## src/rtl/ps2_keycode.sv

```systemverilog
// rtl/ps2_keycode.sv - PS/2 keyboard receiver and scan-code to Hack keycode decoder
module ps2_keycode #(
    parameter int FILTER_CYCLES  = 8,
    parameter int TIMEOUT_CYCLES = 25000
) (
    input  logic       clk,
    input  logic       reset,
    input  logic       ps2_clk,
    input  logic       ps2_data,
    output logic [7:0] keycode,
    output logic       key_valid,
    output logic       frame_error
);

    localparam int FW = $clog2(FILTER_CYCLES + 1);
    localparam int TW = $clog2(TIMEOUT_CYCLES + 1);

    localparam logic [1:0] S_IDLE   = 2'd0;
    localparam logic [1:0] S_DATA   = 2'd1;
    localparam logic [1:0] S_PARITY = 2'd2;
    localparam logic [1:0] S_STOP   = 2'd3;

    logic [1:0]    clk_sync_q, clk_sync_d;
    logic [1:0]    data_sync_q, data_sync_d;
    logic          filt_clk_q, filt_clk_d;
    logic [FW-1:0] filt_cnt_q, filt_cnt_d;
    logic [1:0]    state_q, state_d;
    logic [2:0]    bit_cnt_q, bit_cnt_d;
    logic [7:0]    shift_q, shift_d;
    logic          par_q, par_d;
    logic [TW-1:0] to_cnt_q, to_cnt_d;
    logic          byte_ready_q, byte_ready_d;
    logic          err_q, err_d;
    logic          ext_q, ext_d;
    logic          brk_q, brk_d;
    logic [7:0]    keycode_q, keycode_d;
    logic          key_valid_q, key_valid_d;
    logic          frame_error_q, frame_error_d;
    logic          bit_edge;
    logic          bit_data;
    logic [7:0]    code;

    assign keycode     = keycode_q;
    assign key_valid   = key_valid_q;
    assign frame_error = frame_error_q;
    assign bit_data    = data_sync_q[1];

    // Two-stage synchronizers and the glitch filter on the PS/2 clock
    always_comb begin
        clk_sync_d  = {clk_sync_q[0], ps2_clk};
        data_sync_d = {data_sync_q[0], ps2_data};
        filt_clk_d  = filt_clk_q;
        filt_cnt_d  = '0;
        if (clk_sync_q[1] != filt_clk_q) begin
            if (filt_cnt_q == FW'(FILTER_CYCLES - 1)) begin
                filt_clk_d = clk_sync_q[1];
            end else begin
                filt_cnt_d = filt_cnt_q + 1'b1;
            end
        end
        bit_edge = filt_clk_q & ~filt_clk_d;
    end

    // Frame deserializer with parity/stop checking and inter-bit timeout
    always_comb begin
        state_d      = state_q;
        bit_cnt_d    = bit_cnt_q;
        shift_d      = shift_q;
        par_d        = par_q;
        byte_ready_d = 1'b0;
        err_d        = 1'b0;
        to_cnt_d     = (state_q == S_IDLE) ? '0 : to_cnt_q + 1'b1;
        if (bit_edge) begin
            to_cnt_d = '0;
            case (state_q)
                S_IDLE: begin
                    if (!bit_data) begin
                        state_d   = S_DATA;
                        bit_cnt_d = 3'd0;
                        shift_d   = 8'h00;
                    end
                end
                S_DATA: begin
                    shift_d   = {bit_data, shift_q[7:1]};
                    bit_cnt_d = bit_cnt_q + 3'd1;
                    if (bit_cnt_q == 3'd7) state_d = S_PARITY;
                end
                S_PARITY: begin
                    par_d   = bit_data;
                    state_d = S_STOP;
                end
                default: begin
                    if (bit_data && ((^shift_q) ^ par_q)) byte_ready_d = 1'b1;
                    else                                  err_d        = 1'b1;
                    state_d = S_IDLE;
                end
            endcase
        end else if (state_q != S_IDLE && to_cnt_q == TW'(TIMEOUT_CYCLES - 1)) begin
            state_d  = S_IDLE;
            to_cnt_d = '0;
            err_d    = 1'b1;
        end
    end

    // Scan-code lookup; the ext flag selects the E0-prefixed page
    always_comb begin
        case ({ext_q, shift_q})
            9'h01C: code = 8'd65;  9'h032: code = 8'd66;  9'h021: code = 8'd67;
            9'h023: code = 8'd68;  9'h024: code = 8'd69;  9'h02B: code = 8'd70;
            9'h034: code = 8'd71;  9'h033: code = 8'd72;  9'h043: code = 8'd73;
            9'h03B: code = 8'd74;  9'h042: code = 8'd75;  9'h04B: code = 8'd76;
            9'h03A: code = 8'd77;  9'h031: code = 8'd78;  9'h044: code = 8'd79;
            9'h04D: code = 8'd80;  9'h015: code = 8'd81;  9'h02D: code = 8'd82;
            9'h01B: code = 8'd83;  9'h02C: code = 8'd84;  9'h03C: code = 8'd85;
            9'h02A: code = 8'd86;  9'h01D: code = 8'd87;  9'h022: code = 8'd88;
            9'h035: code = 8'd89;  9'h01A: code = 8'd90;
            9'h045: code = 8'd48;  9'h016: code = 8'd49;  9'h01E: code = 8'd50;
            9'h026: code = 8'd51;  9'h025: code = 8'd52;  9'h02E: code = 8'd53;
            9'h036: code = 8'd54;  9'h03D: code = 8'd55;  9'h03E: code = 8'd56;
            9'h046: code = 8'd57;
            9'h029: code = 8'd32;  9'h05A: code = 8'd128; 9'h066: code = 8'd129;
            9'h076: code = 8'd140;
            9'h16B: code = 8'd130; 9'h175: code = 8'd131; 9'h174: code = 8'd132;
            9'h172: code = 8'd133; 9'h16C: code = 8'd134; 9'h169: code = 8'd135;
            9'h17D: code = 8'd136; 9'h17A: code = 8'd137; 9'h170: code = 8'd138;
            9'h171: code = 8'd139;
            default: code = 8'd0;
        endcase
    end

    // Prefix tracking and held-key register, one cycle after a byte completes
    always_comb begin
        ext_d         = ext_q;
        brk_d         = brk_q;
        keycode_d     = keycode_q;
        key_valid_d   = 1'b0;
        frame_error_d = err_q;
        if (err_q) begin
            ext_d = 1'b0;
            brk_d = 1'b0;
        end else if (byte_ready_q) begin
            if (shift_q == 8'hE0) begin
                ext_d = 1'b1;
            end else if (shift_q == 8'hF0) begin
                brk_d = 1'b1;
            end else begin
                ext_d = 1'b0;
                brk_d = 1'b0;
                if (code != 8'd0) begin
                    if (brk_q) begin
                        if (code == keycode_q) keycode_d = 8'd0;
                    end else begin
                        keycode_d   = code;
                        key_valid_d = 1'b1;
                    end
                end
            end
        end
    end

    // State registers; the lines idle high so synchronizers reset to 1
    always_ff @(posedge clk) begin
        if (reset) begin
            clk_sync_q    <= 2'b11;
            data_sync_q   <= 2'b11;
            filt_clk_q    <= 1'b1;
            filt_cnt_q    <= '0;
            state_q       <= S_IDLE;
            bit_cnt_q     <= 3'd0;
            shift_q       <= 8'h00;
            par_q         <= 1'b0;
            to_cnt_q      <= '0;
            byte_ready_q  <= 1'b0;
            err_q         <= 1'b0;
            ext_q         <= 1'b0;
            brk_q         <= 1'b0;
            keycode_q     <= 8'd0;
            key_valid_q   <= 1'b0;
            frame_error_q <= 1'b0;
        end else begin
            clk_sync_q    <= clk_sync_d;
            data_sync_q   <= data_sync_d;
            filt_clk_q    <= filt_clk_d;
            filt_cnt_q    <= filt_cnt_d;
            state_q       <= state_d;
            bit_cnt_q     <= bit_cnt_d;
            shift_q       <= shift_d;
            par_q         <= par_d;
            to_cnt_q      <= to_cnt_d;
            byte_ready_q  <= byte_ready_d;
            err_q         <= err_d;
            ext_q         <= ext_d;
            brk_q         <= brk_d;
            keycode_q     <= keycode_d;
            key_valid_q   <= key_valid_d;
            frame_error_q <= frame_error_d;
        end
    end

endmodule

```

## config.mk

```make
export PLATFORM = ihp-sg13g2
export DESIGN_NAME = ps2_keycode
export DESIGN_NICKNAME = d
export VERILOG_FILES = /design/src/rtl/ps2_keycode.sv
export SDC_FILE = /design/constraint.sdc
export NUM_CORES = 1
export LEC_CHECK = 0
export BUFFER_PORTS_ARGS = -buffer_cell sg13g2_buf_2
export CAP_MARGIN = 40
export CORE_UTILIZATION = 45
export CTS_BUF_LIST = sg13g2_buf_8
export DETAILED_ROUTE_END_ITERATION = 10
export SLEW_MARGIN = 15
export SYNTH_ARGS = -nofsm -noshare
export SYNTH_HDL_FRONTEND = slang
export SYNTH_SLANG_ARGS = --single-unit
export TNS_END_PERCENT = 1
```

## constraint.sdc

```tcl
create_clock -name clk -period 2.33 [get_ports clk]
set_clock_uncertainty 0.1 [all_clocks]
set_input_delay 0 -clock clk [delete_from_list [all_inputs] [get_ports clk]]
set_output_delay 0 -clock clk [all_outputs]
set_load 0.005 [all_outputs]
```

==> results.json <==
{
  "min_from": "reset",
  "swShare": 0.140,
  "core_um2": 15000,
  "first_global_vias": 3662,
  "rows": 32,
  "yosysWarnings": 1,
  "ys_types": 36,
  "top_layer": "Metal5",
  "final_cell_count_no_fill": 580,
  "cts_buffers": 9,
  "rsz0062_at_grt": "true",
  "area_delta_synth_final_pct": 9.67,
  "worst_pin_slew_ps": 632,
  "path_delay_family": "simple AND/OR/NAND/NOR gates",
  "netlist_instances": 493,
  "wl_metal3_um": 5630,
  "cpPeakStageDelay_ps": 350,
  "cts_max_level": 3,
  "combPwrFrac": 0.019,
  "grt_antenna_before_repair": 0,
  "multi_input_area_um2": 3910,
  "ff2ff_path_depth": 10,
  "wl_metal2_um": 6980,
  "regArea_um2": 2550,
  "drv_cap": 0,
  "worstPathArrival_ps": 2100,
  "drive_gt1_frac": 0.0672,
  "power.density_nw_per_um2": 227,
  "dieArea_um2": 25600,
  "place_hpwl_um": 10300,
  "hold_path.class": "primary input to register",
  "worstSetupPathType": "register to register",
  "startpoint_type": "register",
  "clock_power_share": 0.293,
  "status": "completed",
  "dp.cells": 563,
  "numPortBuffers": 13,
  "drv_fanout": 0,
  "grt_first_pass_wirelength_um": 22200,
  "via_count": 3650,
  "finalWeightedCongestion": 0.531,
  "route.metal4.wl_um": 744,
  "clk_latency_ps": 170,
  "cts-root-buf": "buf_8",
  "viasPerCell": 6.29,
  "critPathMaxFanout": 8,
  "final-setup-viol-count": 0,
  "r2r_setup_slack_ps": 170,
  "grt_start_max_net_pins": 9,
  "worst_setup_path_end_kind": "register",
  "cts_tree": "done",
  "crit_chain": "buf_1 > buf_1 > nor2b_1 > nor4_1 > a22oi_1 > and4_1 > a21oi_1 > nor4_2 > and4_1 > a221oi_1",
  "initial_core_util": 0.468,
  "period_share": 0.926,
  "tap_cells": 0,
  "power.internal_uw": 1500,
  "die_h_um": 160,
  "slew_viol_final": 0,
  "hold_depth": 3,
  "ys_seq_area_frac": 0.362,
  "p_seq_frac": 0.688,
  "pin_count": 14,
  "relSlewSlack": 0.748,
  "die_x_um": 160,
  "totalWireLength_um": 13400,
  "ir_drop_mv": 4.32,
  "max_freq_mhz": 464,
  "netlist_area_um2": 7030,
  "r2r_start": "shift_q[3]",
  "path_buf_inv": 2,
  "first_iter_violations": 283,
  "clock-sinks": 52,
  "drc": 0,
  "avgSynthCellArea_um2": 14.3,
  "fin_util": 0.513,
  "antenna_cells": 0,
  "synth_flop_cell": "dfrbpq_1",
  "cts_max_path_buffers": 2,
  "grtUsageTotal": 0.0724,
  "mostFrequentLayoutCell": "nor2_1",
  "grt-ovfl-total": 0,
  "clk_pin_slew_worst_paths_ps": 30,
  "detail-route-antenna-nets": 0,
  "nets": 582,
  "wl_per_cell_um": 23.0,
  "slowest_stage": "nor4_2",
  "report.final.hold_viol_count": 0,
  "r2r-end": "keycode[5]",
  "firstDrtPassIters": 5,
  "p_sw_uw": 246,
  "hold_path_end": "filt_clk_q",
  "power_leakage_uw": 0.479,
  "ys_ff_latch": 52,
  "worst_ep_required_time_ps": 2270,
  "min_period_ps": 2160,
  "mostFrequentLayoutCells": "nor2_1 (61), dfrbpq_1 (52), tiehi (52), buf_1 (47), o21ai_1 (32)",
  "fillers": 922
}
[layer usage]
layer / vias to the layer above / GRT usage
Metal1: 1888 / -
Metal2: 1635 / 0.191
Metal3: 125 / 0.108
Metal4: 2 / 0.000884
Metal5: - / 0
[power groups by stage]
stage	sequential, uW	clock, uW	combinational, uW
global placement	1220	0	29.7
floorplan	1220	0	25.4
global route	1200	570	39.2
detailed placement	1220	0	30.1
finish	1200	512	33.7
CTS	1200	532	32.3
[kinds of logic after synthesis]
family                    after synthesis  synth area share
xor gates and xnor gates               31            0.0640
and+or+nand+nor                       252             0.346
DFF                                    52             0.362
buffers and inverters                  62            0.0846
muxes                                   1           0.00258
other                                   1           0.00103
AOI/OAI and AO/OA                      94             0.139
[synth_stat cells (3+ instances only)]
cell,count,share of area
or2_1,17,0.022
nor2b_1,13,0.017
nor3_1,24,0.031
buf_1,16,0.017
nor4_1,16,0.025
xnor2_1,20,0.041
nor3_2,3,0.0070
buf_2,12,0.015
nand3b_1,8,0.014
nand3_1,14,0.018
a22oi_1,21,0.032
o21ai_1,32,0.041
nor2_1,61,0.063
and2_1,6,0.0077
and4_1,10,0.021
buf_8,3,0.010
and3_1,15,0.027
dfrbpq_1,52,0.36
buf_4,10,0.021
or3_1,4,0.0072
nand2_1,26,0.027
nand4_1,7,0.011
inv_1,20,0.015
a21oi_1,23,0.030
nor4_2,5,0.015
or4_1,3,0.0062
a221oi_1,14,0.029
nand2b_1,17,0.022
xor2_1,11,0.023
a21o_1,4,0.0072
[worst max path at each step]
| stage | end | from | cells after the start | slack, ps |
|---|---|---|---|---|
| floorplan | keycode[0] | shift_q[3] | 9 | 570 |
| global placement | keycode[5] | shift_q[3] | 9 | 160 |
| detailed placement | keycode[1] | shift_q[3] | 9 | 140 |
| CTS | keycode[1] | shift_q[3] | 9 | 120 |
| global route | keycode[5] | shift_q[0] | 11 | -30 |
| finish | keycode[5] | shift_q[3] | 10 | 170 |
[per-stage QoR]
stage	setup TNS (ps)	hold slack, ps	area (um2)	setup WS, ps	power (uW)
2_1_floorplan	0	5.17	7400	569	1240
3_3_place_gp	0	65.4	7390	163	1240
3_5_place_dp	0	71.3	7390	140	1250
4_1_cts	0	24.3	7650	116	1770
5_1_grt	-27.6	38.6	7710	-27.6	1810
6_report	0	25.9	7710	173	1750
[worst reg2reg max path: cells and delay by family, from the launching register on]
family                 cells  stage delay (ps)
AOI/OAI and AO/OA          3              300
buffers and inverters      2              390
DFF                        1              230
and+or+nand+nor            5             1020
[cell type report]
cell class,instances,share of cell area
multi-input cells,378,0.507
flip-flops and latches,52,0.330
clock inverters,4,0.00282
clock buffers,9,0.0275
tie cells,52,0.0489
inverters,20,0.0141
repair buffers,65,0.0692
[sequential cells by signal, indices dropped and copies added (netlist names)]
name,cells
clk_sync_q,2
byte_ready_q,1
bit_cnt_q,3
frame_error,1
filt_clk_q,1
to_cnt_q,15
key_valid,1
ext_q,1
state_q,2
filt_cnt_q,4
brk_q,1
shift_q,8
data_sync_q,2
par_q,1
err_q,1
keycode,8
[what timing repair did]
| action | CTS | global route |
|---|---|---|
| setup endpoints to repair | 0 | 8 |
| hold buffers | 2 | 0 |
| resized for setup | 0 | 3 |
| hold endpoints to repair | 2 | 0 |
| setup buffers | 0 | 2 |
Power figures use the tool's default switching activity.
